## src/rtl/control_unit.sv

```systemverilog
// Hardwired control sequencer for a simple load/store CPU.
// Fetch occupies T0..T2; the opcode captured at the end of T2 selects the
// execute sequence in T3..T7. Strobes are decoded from the registered state
// and the latched opcode. In T6 of a branch, CON_FF also gates the PC update.
module control_unit (
    input  logic        Clock,
    input  logic        Clear,
    input  logic [31:0] IR,
    input  logic        CON_FF,
    output logic        PCout, Zhiout, Zlowout, MDRout, HIout, LOout, InPortout, Cout, BAout,
    output logic        MARin, Zin, PCin, MDRin, IRin, Yin, HIin, LOin, OutPortin, CONIn, Rin,
    output logic        Gra, Grb, Grc, Rout, IncPC, Read, Write,
    output logic        ADD, SUB, AND, OR,
    output logic        Run
);

    typedef enum logic [3:0] {
        S_RST, S_T0, S_T1, S_T2, S_T3, S_T4, S_T5, S_T6, S_T7, S_HALT
    } state_e;

    typedef enum logic [3:0] {
        C_RTYPE, C_IMM, C_LDI, C_LD, C_ST, C_BR, C_IN, C_OUT, C_HALT, C_NOP
    } class_e;

    typedef enum logic [1:0] {ALU_ADD, ALU_SUB, ALU_AND, ALU_OR} alu_e;

    localparam logic [4:0] OP_LD   = 5'b00000, OP_LDI  = 5'b00001, OP_ST   = 5'b00010;
    localparam logic [4:0] OP_ADD  = 5'b00011, OP_SUB  = 5'b00100, OP_AND  = 5'b00101;
    localparam logic [4:0] OP_OR   = 5'b00110, OP_ADDI = 5'b01100, OP_ANDI = 5'b01101;
    localparam logic [4:0] OP_ORI  = 5'b01110, OP_BR   = 5'b10010, OP_IN   = 5'b10110;
    localparam logic [4:0] OP_OUT  = 5'b10111, OP_NOP  = 5'b11010, OP_HALT = 5'b11011;

    state_e     state, state_next;
    logic [4:0] op_q;
    class_e     cls;
    alu_e       alu;
    logic       alu_en;

    // Only the opcode field of IR steers the sequencer.
    logic unused_ir_low;
    assign unused_ir_low = ^IR[26:0];

    // State register; Clear forces RST at once, so every strobe drops without waiting for a clock.
    always_ff @(posedge Clock or posedge Clear) begin
        // NOTE: registers use <= so every flop samples pre-edge values; = here would create ordering races.
        if (Clear) state <= S_RST;
        else       state <= state_next;
    end

    // Opcode latch: captured on the T2->T3 edge, held through the execute phase.
    always_ff @(posedge Clock or posedge Clear) begin
        if (Clear)             op_q <= OP_NOP;
        else if (state == S_T2) op_q <= IR[31:27];
    end

    // Classify the latched opcode into an execute sequence and an ALU function.
    always_comb begin
        // NOTE: defaults first so every path assigns every variable; a missed branch would infer a latch.
        cls = C_NOP;
        alu = ALU_ADD;
        case (op_q)
            OP_ADD:  begin cls = C_RTYPE; alu = ALU_ADD; end
            OP_SUB:  begin cls = C_RTYPE; alu = ALU_SUB; end
            OP_AND:  begin cls = C_RTYPE; alu = ALU_AND; end
            OP_OR:   begin cls = C_RTYPE; alu = ALU_OR;  end
            OP_ADDI: begin cls = C_IMM;   alu = ALU_ADD; end
            OP_ANDI: begin cls = C_IMM;   alu = ALU_AND; end
            OP_ORI:  begin cls = C_IMM;   alu = ALU_OR;  end
            OP_LDI:  cls = C_LDI;
            OP_LD:   cls = C_LD;
            OP_ST:   cls = C_ST;
            OP_BR:   cls = C_BR;
            OP_IN:   cls = C_IN;
            OP_OUT:  cls = C_OUT;
            OP_HALT: cls = C_HALT;
            default: cls = C_NOP;
        endcase
    end

    // Next-state sequencing: the instruction class decides where execution ends.
    always_comb begin
        state_next = S_RST;
        case (state)
            S_RST:  state_next = S_T0;
            S_T0:   state_next = S_T1;
            S_T1:   state_next = S_T2;
            S_T2:   state_next = S_T3;
            S_T3:   case (cls)
                        C_IN, C_OUT, C_NOP: state_next = S_T0;
                        C_HALT:             state_next = S_HALT;
                        default:            state_next = S_T4;
                    endcase
            S_T4:   state_next = S_T5;
            S_T5:   state_next = (cls == C_LD || cls == C_ST || cls == C_BR) ? S_T6 : S_T0;
            S_T6:   state_next = (cls == C_BR) ? S_T0 : S_T7;
            S_T7:   state_next = S_T0;
            S_HALT: state_next = S_HALT;
            default: state_next = S_RST;
        endcase
    end

    // Strobe decode from state and instruction class.
    always_comb begin
        PCout = 1'b0; Zhiout = 1'b0; Zlowout = 1'b0; MDRout = 1'b0; HIout = 1'b0;
        LOout = 1'b0; InPortout = 1'b0; Cout = 1'b0; BAout = 1'b0;
        MARin = 1'b0; Zin = 1'b0; PCin = 1'b0; MDRin = 1'b0; IRin = 1'b0; Yin = 1'b0;
        HIin = 1'b0; LOin = 1'b0; OutPortin = 1'b0; CONIn = 1'b0; Rin = 1'b0;
        Gra = 1'b0; Grb = 1'b0; Grc = 1'b0; Rout = 1'b0; IncPC = 1'b0; Read = 1'b0; Write = 1'b0;
        ADD = 1'b0; SUB = 1'b0; AND = 1'b0; OR = 1'b0;
        alu_en = 1'b0;
        Run = (state != S_RST) && (state != S_HALT);
        case (state)
            S_T0: begin PCout = 1'b1; MARin = 1'b1; IncPC = 1'b1; end
            S_T1: begin Read = 1'b1; MDRin = 1'b1; end
            S_T2: begin MDRout = 1'b1; IRin = 1'b1; end
            S_T3: case (cls)
                      C_RTYPE, C_IMM:   begin Grb = 1'b1; Rout = 1'b1; Yin = 1'b1; end
                      C_LDI, C_LD, C_ST: begin Grb = 1'b1; BAout = 1'b1; Yin = 1'b1; end
                      C_BR:  begin Gra = 1'b1; Rout = 1'b1; CONIn = 1'b1; end
                      C_IN:  begin InPortout = 1'b1; Gra = 1'b1; Rin = 1'b1; end
                      C_OUT: begin Gra = 1'b1; Rout = 1'b1; OutPortin = 1'b1; end
                      default: ;
                  endcase
            S_T4: case (cls)
                      C_RTYPE: begin Grc = 1'b1; Rout = 1'b1; Zin = 1'b1; alu_en = 1'b1; end
                      C_IMM:   begin Cout = 1'b1; Zin = 1'b1; alu_en = 1'b1; end
                      C_LDI, C_LD, C_ST: begin Cout = 1'b1; ADD = 1'b1; Zin = 1'b1; end
                      C_BR:    begin PCout = 1'b1; Yin = 1'b1; end
                      default: ;
                  endcase
            S_T5: case (cls)
                      C_RTYPE, C_IMM, C_LDI: begin Zlowout = 1'b1; Gra = 1'b1; Rin = 1'b1; end
                      C_LD, C_ST: begin Zlowout = 1'b1; MARin = 1'b1; end
                      C_BR:       begin Cout = 1'b1; ADD = 1'b1; Zin = 1'b1; end
                      default: ;
                  endcase
            S_T6: case (cls)
                      C_LD: begin Read = 1'b1; MDRin = 1'b1; end
                      C_ST: begin Gra = 1'b1; Rout = 1'b1; MDRin = 1'b1; end
                      C_BR: begin Zlowout = CON_FF; PCin = CON_FF; end
                      default: ;
                  endcase
            S_T7: case (cls)
                      C_LD: begin MDRout = 1'b1; Gra = 1'b1; Rin = 1'b1; end
                      C_ST: Write = 1'b1;
                      default: ;
                  endcase
            default: ;
        endcase
        if (alu_en) begin
            case (alu)
                ALU_ADD: ADD = 1'b1;
                ALU_SUB: SUB = 1'b1;
                ALU_AND: AND = 1'b1;
                ALU_OR:  OR  = 1'b1;
                default: ;
            endcase
        end
    end

endmodule

```

## config.mk

```make
export PLATFORM = ihp-sg13g2
export DESIGN_NAME = control_unit
export DESIGN_NICKNAME = d
export VERILOG_FILES = /design/src/rtl/control_unit.sv
export SDC_FILE = /design/constraint.sdc
export NUM_CORES = 1
export LEC_CHECK = 0
export BUFFER_PORTS_ARGS = -buffer_cell sg13g2_buf_2
export CORE_MARGIN = 18
export CORE_UTILIZATION = 46
export DETAILED_ROUTE_END_ITERATION = 8
export PLACE_DENSITY = 0.81
export SETUP_SLACK_MARGIN = 0.15
export SLEW_MARGIN = 10
export SYNTH_ARGS = -nofsm -noshare
export SYNTH_HDL_FRONTEND = slang
export SYNTH_SLANG_ARGS = --single-unit
```

## constraint.sdc

```tcl
create_clock -name Clock -period 1.21 [get_ports Clock]
set_input_delay 0 -clock Clock [delete_from_list [all_inputs] [get_ports Clock]]
set_output_delay 0 -clock Clock [all_outputs]
set_load 0.005 [all_outputs]
```

=== After elaboration in Yosys (flattened, before gate mapping) ===
Cells that the tools add are included.

* Register bits after elaboration: 9
* Input bits: 35
* Logic and storage cells: 112

* Eq/ne operators: 35
* Muxes and demuxes: 53
* Reduce and logical (&&, ||, !) cells: 22

{| class="wikitable"
|+ Operator list
! cell !! count
|-
| $pmux W4 S9 || 2
|-
| $mux W1 || 34
|-
| $eq A4 B3 Y1 const B || 8
|-
| $eq A5 B5 Y1 const B || 4
|-
| $pmux W1 S2 || 10
|-
| $eq A4 B2 Y1 const B || 4
|-
| $eq A4 B4 Y1 const B || 4
|-
| $eq A5 B3 Y1 const B || 3
|-
| $eq A5 B4 Y1 const B || 3
|-
| $reduce_or A3 Y1 || 5
|-
| $reduce_or A4 Y1 || 3
|-
| $eq A5 B2 Y1 const B || 2
|-
| $reduce_or A2 Y1 || 5
|-
| $eq A4 B1 Y1 const B || 2
|-
| $logic_not A4 Y1 || 2
|-
| $pmux W4 S2 || 1
|-
| $pmux W1 S3 || 2
|-
| $pmux W2 S3 || 1
|-
| $eq A5 B1 Y1 const B || 1
|-
| $logic_not A5 Y1 || 1
|-
| $reduce_or A5 Y1 || 1
|-
| $eq A2 B2 Y1 const B || 2
|-
| $mux W4 || 1
|-
| $ne A4 B4 Y1 const B || 1
|-
| 7 further kinds || 8
|}

=== Logic depth before layout (Yosys ltp) ===
Gate-level depths: netlist of run 1.

* Depth after elaboration: 9
* Gate-level depth with buffers: 6
* Depth with buffers taken out: 4

=== Least setup slack after synthesis of run 1 ===
No wires, ideal clock.

* Path kind: register to register
* From: register op_q[2]
* To: register state[3]
* Arrival time: 0.769 ns
* Data required time: 1.091 ns
* Slack: 0.322 ns
* Stages on the path, launching flop included: 5
* Cell sequence: dfrbpq_1 > nand2b_2 > nor4_2 > o21ai_1 > a21o_1

* Cells in the longest elaborated chain, start to end: 7
* Elaborated cells on any way between the ends: 26
* Classes of those cells: 18 x eq/ne; 4 x mux; 4 x reduce/logical

{| class="wikitable"
|+ Ends and longest elaborated chain
! element !! line !! source
|-
| start, declared || 34 || <nowiki>logic [4:0] op_q;</nowiki>
|-
| start signal, assigned || 53 || <nowiki>else if (state == S_T2) op_q <= IR[31:27];</nowiki>
|-
| $eq A5 B3 Y1, or another cell as far along || 61 || <nowiki>case (op_q)</nowiki>
|-
| $reduce_or A4 Y1 (no line) / $reduce_or A3 Y1 (equally long branches) || n/a ||
|-
| $pmux W4 S9 (*) || 61 ||
|-
| $eq A4 B3 Y1 / $eq A4 B4 Y1 (equally long branches) || 88 || <nowiki>S_T3: case (cls)</nowiki>
|-
| $reduce_or A3 Y1 || 88 ||
|-
| $pmux W4 S2 || 88 ||
|-
| $pmux W4 S9 (*) || 83 || <nowiki>case (state)</nowiki>
|-
| named net state_next[3] || 33 || <nowiki>state_e state, state_next;</nowiki>
|-
| end signal, assigned || 47 || <nowiki>else state <= state_next;</nowiki>
|-
| end, declared || 33 ||
|}

Mark *: on every way through the listed nets, which the timed path passes. The rest lies on a longest branch.
A chain may end at the register's enable or synchronous reset.

=== Final worst setup path of run 1 ===
* From: register state[3]
* To: output port OR

* Cells in the longest elaborated chain, start to end: 3

{| class="wikitable"
|+ Ends and longest elaborated chain
! element !! line !! source
|-
| $eq A4 B3 Y1 || 112 || <nowiki>case (state)</nowiki>
|-
| $mux W1 || 112 ||
|-
| $mux W1 || 150 || <nowiki>if (alu_en) begin</nowiki>
|-
| end, declared || 13 || <nowiki>output logic ADD, SUB, AND, OR,</nowiki>
|}

No other way between the ends.

==> flow_metrics.env, run 1 <==
export IMPL_outcome="complete, no violations"
export IMPL_cpMostUsedCell="buf_2"
export IMPL_htreeDepth=1
export IMPL_grt_pass1_wl_mm=8.01
export IMPL_syn_to_final_growth_pct=47.6
export IMPL_report_final_setup_viol=0
export IMPL_grt_max_degree=9
export IMPL_cts_sinks=9
export IMPL_whs_path_depth=2
export IMPL_peakVddDrop_mv=8.72
export IMPL_cp_end_kind="output pin"
export IMPL_detail_route_wl_per_cell_um=24.7
export IMPL_dp_hpwl_mm=3.67
export IMPL_die_width_um=98.2
export IMPL_start_kind="flop"
export IMPL_crit_type="flop to output pin"
export IMPL_cts_root_buf="buf_2"
export IMPL_ys_warn_count=1
export IMPL_fp_row_count=16
export IMPL_drv_fanout=0
export IMPL_power_density_mw_per_mm2=921
export IMPL_drtIter0Drc=202
export IMPL_max_slew_margin_pct=89.8
export IMPL_p_sw_mw=1.03
export IMPL_syn_inst=150
export IMPL_portBuffers=34
export IMPL_worstPathRequired_ns=1.21
export IMPL_post_route_period_util_pct=94.6
export IMPL_worstReg2RegStart="op_q[2]"
export IMPL_yosys_cell_types_count=32
export IMPL_p_clk_share_pct=5.2
export IMPL_critPathSlowestCell="dfrbpq_2"
export IMPL_slew_viol_final=0
export IMPL_core_area_sq_mm=0.00374
export IMPL_r2r_end="state[2]"
export IMPL_syn_mean_instance_area_sq_um=11.9
export IMPL_ys_flop_type="dfrbpq_1"
export IMPL_syn_area_sq_mm=0.00178
export IMPL_start_util_pct=47.5
export IMPL_antenna_diode_count=0
export IMPL_antenna_found_initial=0
export IMPL_drc=0
export IMPL_clk_pin_slew_ns=0.07
export IMPL_ant_nets=0
export IMPL_p_int_mw=1.39
export IMPL_min_from="IR[27]"
export IMPL_fill_cells=176
export IMPL_worst_slack_ns=0.0648
export IMPL_seqPwrFrac_pct=30.2
export IMPL_reg2reg_slack_ns=0.15
export IMPL_reg2regPathDepth=6
export IMPL_grt_pass1_vias=1267
export IMPL_ys_ff_latch=9
export IMPL_grt_ovfl_total=0
export IMPL_synthTopCellsByArea="dfrbpq_1 25%, nand3_1 6.1%, o21ai_1 5.1%"
export IMPL_drive_gt1_share_pct=37.7
export IMPL_taps=0
export IMPL_worstPathArrival_ns=1.15
export IMPL_tightest_slew_ns=0.255
export IMPL_min_path_type="input pin to flop"
export IMPL_max_freq_ghz=0.873
export IMPL_vias_per_cell=6.22
export IMPL_cts_tree="built"
export IMPL_worstSkewPairLatency_ns=0.17
export IMPL_min_to="op_q[0]"
export IMPL_path_cells="nand2b_2 -> nor2_2 -> nand3_1 -> buf_2 -> buf_1 -> nor4_2 -> buf_2"
export IMPL_dp_cells=192
export IMPL_yosysSeqAreaShare_pct=24.8
export IMPL_die_h_um=98.2
export IMPL_pre_cts_ws_ns=0.150
export IMPL_timing_hold_ws_ns=0.0281
export IMPL_final_cells=231
export IMPL_final_cell_area_sq_mm=0.00263
export IMPL_swShare_pct=42.7
export IMPL_max_stage_delay_ns=0.23
export IMPL_synth_common_cells="12 x inv_1, 12 x nand3_1, 11 x nand2_1"
export IMPL_crit_family="simple AND/OR/NAND/NOR gates"
export IMPL_cp_num_buf_inv=3
export IMPL_vias=1436
export IMPL_place_gp_congestion=0.513
export IMPL_cp_depth=7
export IMPL_rsz0062_at_grt="true"
export IMPL_p_comb_share_pct=64.6
export IMPL_ios=67
export IMPL_utilization_pct=70.2
export IMPL_drt_wl_total_mm=5.70
export IMPL_hold_viol=0
export IMPL_fin_crit_ns=1.15
export IMPL_yosysTopAreaCellShare_pct=24.8
export IMPL_cts_buffer_depth=2
export IMPL_synth_top_area_cell="dfrbpq_1"
export IMPL_path_max_fanout=7
export IMPL_fin_worst_skew_ns=0.0103
export IMPL_cap_violations=0
export IMPL_cts_buffers=3
export IMPL_p_leak_nw=89.7
export IMPL_drt_pass1_iterations=4
export IMPL_track_usage_pct=7.60
export IMPL_dieArea_sq_mm=0.00964
export IMPL_dpl_instance_area_sq_mm=0.00212
export IMPL_nets=267
==> cell type report <==
type / instances / area [sq um] / share of cell area [%]
multi-input cells: 111 / 1210 / 46.1
repair buffers: 90 / 822 / 31.3
flip-flops and latches: 9 / 455 / 17.3
inverters: 12 / 68.9 / 2.62
tie cells: 5 / 36.3 / 1.38
clock buffers: 3 / 27.2 / 1.04
clock inverters: 1 / 5.44 / 0.207
==> layer usage <==
metal   track usage (%)  routed length [um]
Metal2             21.0                2800
Metal3             9.75                2040
Metal5                0                   6
Metal4             1.30                 852
==> cells by family after synthesis <==
family | Yosys count | synth area share, %
simple gates | 80 | 43.4
buf+inv | 29 | 11.9
compound gates | 25 | 13.8
flops | 9 | 24.8
mux | 4 | 4.08
xor+xnor | 2 | 1.63
other cells | 1 | 0.408
==> cell usage in the layout, fill, tap and decap left out, types with 4 or more instances in the layout <==
| cell | Yosys | layout |
|---|---|---|
| nand2_1 | 11 | 11 |
| inv_1 | 12 | 11 |
| tielo | 1 | 5 |
| nand3_1 | 12 | 12 |
| nor2_2 | 1 | 5 |
| nor3_2 | 1 | 5 |
| nor2b_1 | 5 | 5 |
| nor3_1 | 9 | 5 |
| dfrbpq_2 | 0 | 8 |
| and4_1 | 4 | 4 |
| o21ai_1 | 10 | 10 |
| nor2_1 | 10 | 6 |
| nor4_2 | 1 | 4 |
| a21o_1 | 4 | 4 |
| a21oi_1 | 9 | 8 |
| mux2_1 | 4 | 4 |
| buf_1 | 10 | 35 |
| buf_2 | 5 | 48 |
| buf_4 | 2 | 6 |
==> worst register-to-register path, stage by stage (launching register included) <==
cell and delay (ns):
dfrbpq_2 0.22, nand2b_2 0.13, buf_1 0.11, buf_1 0.11
nor4_1 0.21, o21ai_1 0.12, o21ai_1 0.05
==> metrics by stage <==
step	power, mW	setup TNS, ns
3_3_place_gp	1.85	0
4_1_cts	2.17	0
5_1_grt	2.59	-0.0115
2_1_floorplan	1.55	0
6_report	2.42	0
3_5_place_dp	1.90	0
==> flip-flops by register name (all words and copies together) (netlist names) <==
name	cells
op_q	5
state	4
==> power by group through the flow <==
stage          Combinational (mW)  Clock [mW]  Sequential [mW]
2_1_floorplan               0.897           0            0.656
3_3_place_gp                 1.14           0            0.711
3_5_place_dp                 1.18           0            0.719
4_1_cts                      1.32       0.126            0.716
5_1_grt                      1.71       0.136            0.745
6_report                     1.56       0.125            0.731
==> worst max-delay path by stage <==
stage	start	endpoint
final	state[3]	OR
after global routing	state[3]	OR
after CTS	state[3]	AND
after detailed placement	state[2]	op_q[2]
after global placement	state[2]	op_q[2]
after floorplan	op_q[2]	state[3]
==> timing repair <==
| item | 4_1_cts | 5_1_grt |
|---|---|---|
| hold buffers | 3 | 0 |
| gates resized for setup | 19 | 26 |
| pin swaps | 6 | 24 |
| hold endpoints to repair | 3 | 0 |
| endpoints found under the setup margin | 27 | 27 |
| setup buffers | 15 | 17 |
No activity file was read; power rests on OpenSTA's default activity.
==> run 2: changes to the inputs <==
--- a/config.mk
+++ b/config.mk
@@ -6,9 +6,10 @@
 export NUM_CORES = 1
 export LEC_CHECK = 0
 export BUFFER_PORTS_ARGS = -buffer_cell sg13g2_buf_2
-export CORE_MARGIN = 18
-export CORE_UTILIZATION = 46
+export CORE_AREA = 18 18 81 84
+export CTS_BUF_LIST = sg13g2_buf_4 sg13g2_buf_8
 export DETAILED_ROUTE_END_ITERATION = 8
+export DIE_AREA = 0 0 99 102
 export PLACE_DENSITY = 0.81
 export SETUP_SLACK_MARGIN = 0.15
 export SLEW_MARGIN = 10
==> run 2 against run 1 <==
  * First-iteration DRC count fell by 40%
  * Power rose by 4.0%
  * Die area rose by 4.7%
  * Register-to-register slack improved by 0.03 ns
  * Critical path depth fell by 1
  * Largest cell class unchanged
==> flow_metrics.env, run 2 (synthesis results as in run 1) <==
export IMPL_outcome="complete, no violations"
export IMPL_crit_type="flop to output pin"
export IMPL_max_stage_delay_ns=0.22
export IMPL_critPathSlowestCell="dfrbpq_2"
export IMPL_taps=0
export IMPL_top_register="op_q"
export IMPL_drt_wl_total_mm=5.46
export IMPL_min_path_type="input pin to flop"
export IMPL_cts_tree="built"
export IMPL_tightest_slew_ns=0.210
export IMPL_cpMostUsedCell="buf_2"
export IMPL_layout_common_cells="38 x buf_2, 28 x buf_1, 14 x buf_4"
export IMPL_syn_to_final_growth_pct=47.9
export IMPL_drt_pass1_iterations=4
export IMPL_detail_route_wl_per_cell_um=24.5
export IMPL_ios=67
export IMPL_die_h_um=102
export IMPL_seqCellArea_sq_um=455
export IMPL_largest_reg_flops=5
export IMPL_peakVddDrop_mv=9.97
export IMPL_nets=259
export IMPL_portBuffers=34
export IMPL_report_final_setup_viol=0
export IMPL_final_cells=223
export IMPL_rsz0062_at_grt="true"
export IMPL_grt_ovfl_total=0
export IMPL_antenna_found_initial=0
export IMPL_start_util_pct=44.4
export IMPL_final_common_cell="buf_2"
export IMPL_cp_num_buf_inv=2
export IMPL_grt_max_degree=9
export IMPL_worstPathArrival_ns=1.12
export IMPL_top_regs="op_q: 5 flops, state: 4 flops"
export IMPL_dp_hpwl_mm=3.63
export IMPL_grt_pass1_wl_mm=7.71
export IMPL_cap_violations=0
export IMPL_dp_cells=192
export IMPL_clk_pin_slew_ns=0.04
export IMPL_fin_crit_ns=1.12
export IMPL_core_area_sq_mm=0.00401
export IMPL_antenna_diode_count=0
export IMPL_track_usage_pct=6.66
export IMPL_p_leak_nw=104
export IMPL_slew_viol_final=0
export IMPL_drive_gt1_share_pct=39.5
export IMPL_path_max_fanout=7
export IMPL_cts_buffers=3
export IMPL_die_width_um=99
export IMPL_grt_pass1_vias=1208
export IMPL_cts_buffer_depth=2
export IMPL_drtIter0Drc=121
export IMPL_cts_root_buf="buf_4"
export IMPL_fin_worst_skew_ns=0.000780
export IMPL_pre_cts_ws_ns=0.159
export IMPL_cts_sinks=9
export IMPL_power_density_mw_per_mm2=956
export IMPL_worstSkewPairLatency_ns=0.16
export IMPL_max_slew_margin_pct=91.6
export IMPL_drc=0
export IMPL_fp_row_count=17
export IMPL_cp_end_kind="output pin"
export IMPL_vias_per_cell=6.09
export IMPL_reg2reg_slack_ns=0.18
export IMPL_hold_viol=0
export IMPL_place_gp_congestion=0.483
export IMPL_fill_cells=215
export IMPL_multi_input_area_sq_mm=0.00122
export IMPL_ant_nets=0
export IMPL_max_freq_ghz=0.895
export IMPL_worstPathRequired_ns=1.21
export IMPL_start_kind="flop"
export IMPL_dieArea_sq_mm=0.0101
export IMPL_drv_fanout=0
export IMPL_path_cells="nor2b_2 -> and2_2 -> nand4_1 -> buf_2 -> nor2_2 -> buf_2"
export IMPL_post_route_period_util_pct=92.3
export IMPL_crit_family="simple AND/OR/NAND/NOR gates"
export IMPL_worst_slack_ns=0.0926
export IMPL_vias=1357
export IMPL_htreeDepth=1
export IMPL_fin_setup_tns_ns=0
[run 2: final timing paths]
check,startpoint,end,depth (start not counted)
min in group asynchronous,Clear,op_q[4],2
max in group asynchronous,Clear,state[0],3
min,IR[29],op_q[2],2
max,state[2],InPortout,6
min reg2reg,state[3],state[1],1
max reg2reg,state[2],op_q[2],6
[run 2: stage by stage]
stage                     total power, mW  area (sq um)  util, %  hold slack, ns
after floorplan                      1.55          1810        -          0.0703
after global placement               1.86          2130     53.1           0.142
after detailed placement             1.91          2130     53.1           0.147
after CTS                            2.22          2410     60.0          0.0278
after global routing                 2.70          2630     65.7          0.0273
final                                2.52          2630     65.7          0.0288
[run 2: power by group]
group / internal (mW) / switching [mW] / total (mW)
Clock: 0.0932 / 0.0641 / 0.157
Sequential: 0.619 / 0.120 / 0.738
Combinational: 0.771 / 0.850 / 1.62
[run 2: final cells by class]
type,instances,share of cell area [%]
multi-input cells,111,46.3
repair buffers,82,30.5
flip-flops and latches,9,17.3
inverters,12,2.62
clock buffers,3,1.65
tie cells,5,1.38
clock inverters,1,0.207
[run 2: timing repair]
action	in CTS	in global routing
setup buffers	14	10
resized for setup	15	32
hold buffers	3	0
hold endpoints to repair	3	0
pin swaps	7	18
setup endpoints to repair	24	26
gates cloned	0	0
[run 2: routing by layer]
metal   GRT usage (%)  share of wire [%]  up-vias  routed length, um
Metal5              0               0.11        -                  6
Metal4              0                9.1        2                496
Metal3           9.29                 38       87               2090
Metal2           18.3                 52      609               2860
Metal1              -                  -      659                  -
[run 2: worst reg2reg max path, stage delays in order (launching register included)]
cell      delay, ns
dfrbpq_2       0.21
buf_1          0.09
inv_1          0.08
nand4_1        0.14
buf_4          0.12
buf_1          0.12
mux2_1         0.15
==> run 3: changes to the inputs <==
--- a/config.mk
+++ b/config.mk
@@ -6,11 +6,14 @@
 export NUM_CORES = 1
 export LEC_CHECK = 0
 export BUFFER_PORTS_ARGS = -buffer_cell sg13g2_buf_2
-export CORE_AREA = 18 18 81 84
+export CELL_PAD_IN_SITES_DETAIL_PLACEMENT = 0
+export CELL_PAD_IN_SITES_GLOBAL_PLACEMENT = 2
+export CORE_ASPECT_RATIO = 0.9
+export CORE_MARGIN = 18
+export CORE_UTILIZATION = 25
 export CTS_BUF_LIST = sg13g2_buf_4 sg13g2_buf_8
 export DETAILED_ROUTE_END_ITERATION = 8
-export DIE_AREA = 0 0 99 102
-export PLACE_DENSITY = 0.81
+export PLACE_DENSITY_LB_ADDON = 0.1
 export SETUP_SLACK_MARGIN = 0.15
 export SLEW_MARGIN = 10
 export SYNTH_ARGS = -nofsm -noshare
==> run 3 against run 2 <==
  * Clock skew barely moved
  * Final area up 0.55%
  * Final cell count increased by 4.5%
  * Largest cell class unchanged
==> flow_metrics.env, run 3 (synthesis results as in run 1) <==
export IMPL_cts_buffer_depth=2
export IMPL_top_regs="op_q: 5 flops, state: 4 flops"
export IMPL_cp_end_kind="output pin"
export IMPL_start_kind="flop"
export IMPL_ant_nets=0
export IMPL_p_int_mw=1.49
export IMPL_p_leak_nw=259
export IMPL_max_freq_ghz=0.950
export IMPL_die_h_um=116
export IMPL_fin_worst_skew_ns=0.000963
export IMPL_drtIter0Drc=43
export IMPL_taps=0
export IMPL_antenna_found_initial=0
export IMPL_post_route_period_util_pct=87.0
export IMPL_syn_to_final_growth_pct=48.7
export IMPL_whs_path_depth=2
export IMPL_final_common_cell="buf_2"
export IMPL_top_register="op_q"
export IMPL_layout_common_cells="46 x buf_2, 35 x buf_1, 12 x nand3_1"
export IMPL_ios=67
export IMPL_grt_ovfl_total=0
export IMPL_hold_viol=0
export IMPL_fill_cells=476
export IMPL_antenna_diode_count=0
export IMPL_portBuffers=34
export IMPL_htreeDepth=1
export IMPL_worstPathRequired_ns=1.21
export IMPL_grt_pass1_wl_mm=7.85
export IMPL_pre_cts_ws_ns=0.130
export IMPL_place_gp_congestion=0.487
export IMPL_worstSkewPairLatency_ns=0.16
export IMPL_utilization_pct=39.6
export IMPL_cap_violations=0
export IMPL_drt_pass1_iterations=4
export IMPL_grt_max_degree=9
export IMPL_p_comb_share_pct=63.8
export IMPL_slew_viol_final=0
export IMPL_reg2regPathDepth=6
export IMPL_vias=1259
export IMPL_peakVddDrop_mv=5.98
export IMPL_path_max_fanout=5
export IMPL_fin_setup_tns_ns=0
export IMPL_cts_sinks=9
export IMPL_start_util_pct=26.7
export IMPL_r2r_end="state[3]"
export IMPL_largest_reg_flops=5
export IMPL_power_density_mw_per_mm2=941
export IMPL_worst_slack_ns=0.157
export IMPL_dp_hpwl_mm=4.05
export IMPL_tightest_slew_ns=0.203
export IMPL_cts_root_buf="buf_4"
export IMPL_dieArea_sq_mm=0.0145
export IMPL_reg2reg_slack_ns=0.23
export IMPL_cts_tree="built"
export IMPL_detail_route_wl_per_cell_um=23.0
export IMPL_swShare_pct=40.2
export IMPL_multi_input_area_sq_mm=0.00118
export IMPL_crit_type="flop to output pin"
export IMPL_die_width_um=125
export IMPL_worstPathArrival_ns=1.05
export IMPL_p_sw_mw=1.00
export IMPL_max_slew_margin_pct=91.9
export IMPL_outcome="complete, no violations"
export IMPL_drt_wl_total_mm=5.36
export IMPL_nets=269
export IMPL_worstReg2RegStart="op_q[2]"
export IMPL_p_clk_share_pct=6.2
export IMPL_seqCellArea_sq_um=457
export IMPL_fin_crit_ns=1.05
export IMPL_vias_per_cell=5.40
export IMPL_min_path_type="input pin to flop"
export IMPL_min_to="op_q[0]"
export IMPL_dp_cells=192
export IMPL_final_cells=233
export IMPL_clk_pin_slew_ns=0.04
export IMPL_report_final_setup_viol=0
export IMPL_core_area_sq_mm=0.00668
export IMPL_min_from="IR[27]"
export IMPL_seqPwrFrac_pct=30.0
export IMPL_fp_row_count=20
export IMPL_drv_fanout=0
export IMPL_cts_buffers=3
export IMPL_rsz0062_at_grt="true"
export IMPL_drive_gt1_share_pct=37.3
export IMPL_drc=0
export IMPL_track_usage_pct=4.65
export IMPL_grt_pass1_vias=1233
==> run 3: power by group through the flow <==
stage               logic, mW  registers, mW  clock network, mW
floorplan               0.897          0.656                  0
global placement         1.18          0.739                  0
detailed placement       1.19          0.745                  0
CTS                      1.33          0.748              0.155
global route             1.76          0.765              0.163
finish                   1.59          0.748              0.155
==> run 3: metrics by stage <==
step	hold slack (ns)	area [sq um]	power [mW]
2_1_floorplan	0.0703	1810	1.55
3_3_place_gp	0.141	2120	1.92
3_5_place_dp	0.143	2120	1.93
4_1_cts	0.0237	2380	2.24
5_1_grt	0.0306	2650	2.68
6_report	0.0263	2650	2.49
==> run 3: repair_timing <==
item,in CTS,in global routing
pin swaps,4,22
setup endpoints to repair,23,25
endpoints found under the hold margin,3,0
hold buffers,3,0
resized for setup,17,28
setup buffers,13,21
==> run 3: worst max-delay path: stages, from the launching register on <==
cell	delay, ns
dfrbpq_2	0.21
buf_2	0.09
nand2b_1	0.08
nor2_2	0.11
nand3_1	0.09
buf_4	0.10
nor4_2	0.09
buf_2	0.11
==> run 3: worst max path at each step <==
stage	startpoint	to	cells past startpoint
global route	state[2]	Write	6
CTS	state[1]	ADD	6
detailed placement	op_q[2]	state[3]	5
finish	state[2]	AND	7
global placement	op_q[2]	state[3]	5
floorplan	op_q[2]	state[3]	4
==> run 3: per-layer routing <==
| layer | vias up | routed length, um | track usage [%] |
|---|---|---|---|
| Metal5 | - | 0 | 0 |
| Metal4 | 0 | 25 | 0 |
| Metal3 | 10 | 2560 | 8.01 |
| Metal2 | 570 | 2770 | 10.9 |
| Metal1 | 679 | - | - |
==> run 3: layout make-up <==
cell class,instances,area share [%]
timing repair buffer,92,32.3
clock inverter,1,0.206
inverter,12,2.60
clock buffer,3,1.64
multi-input combinational,111,44.6
tie,5,1.37
sequential,9,17.3
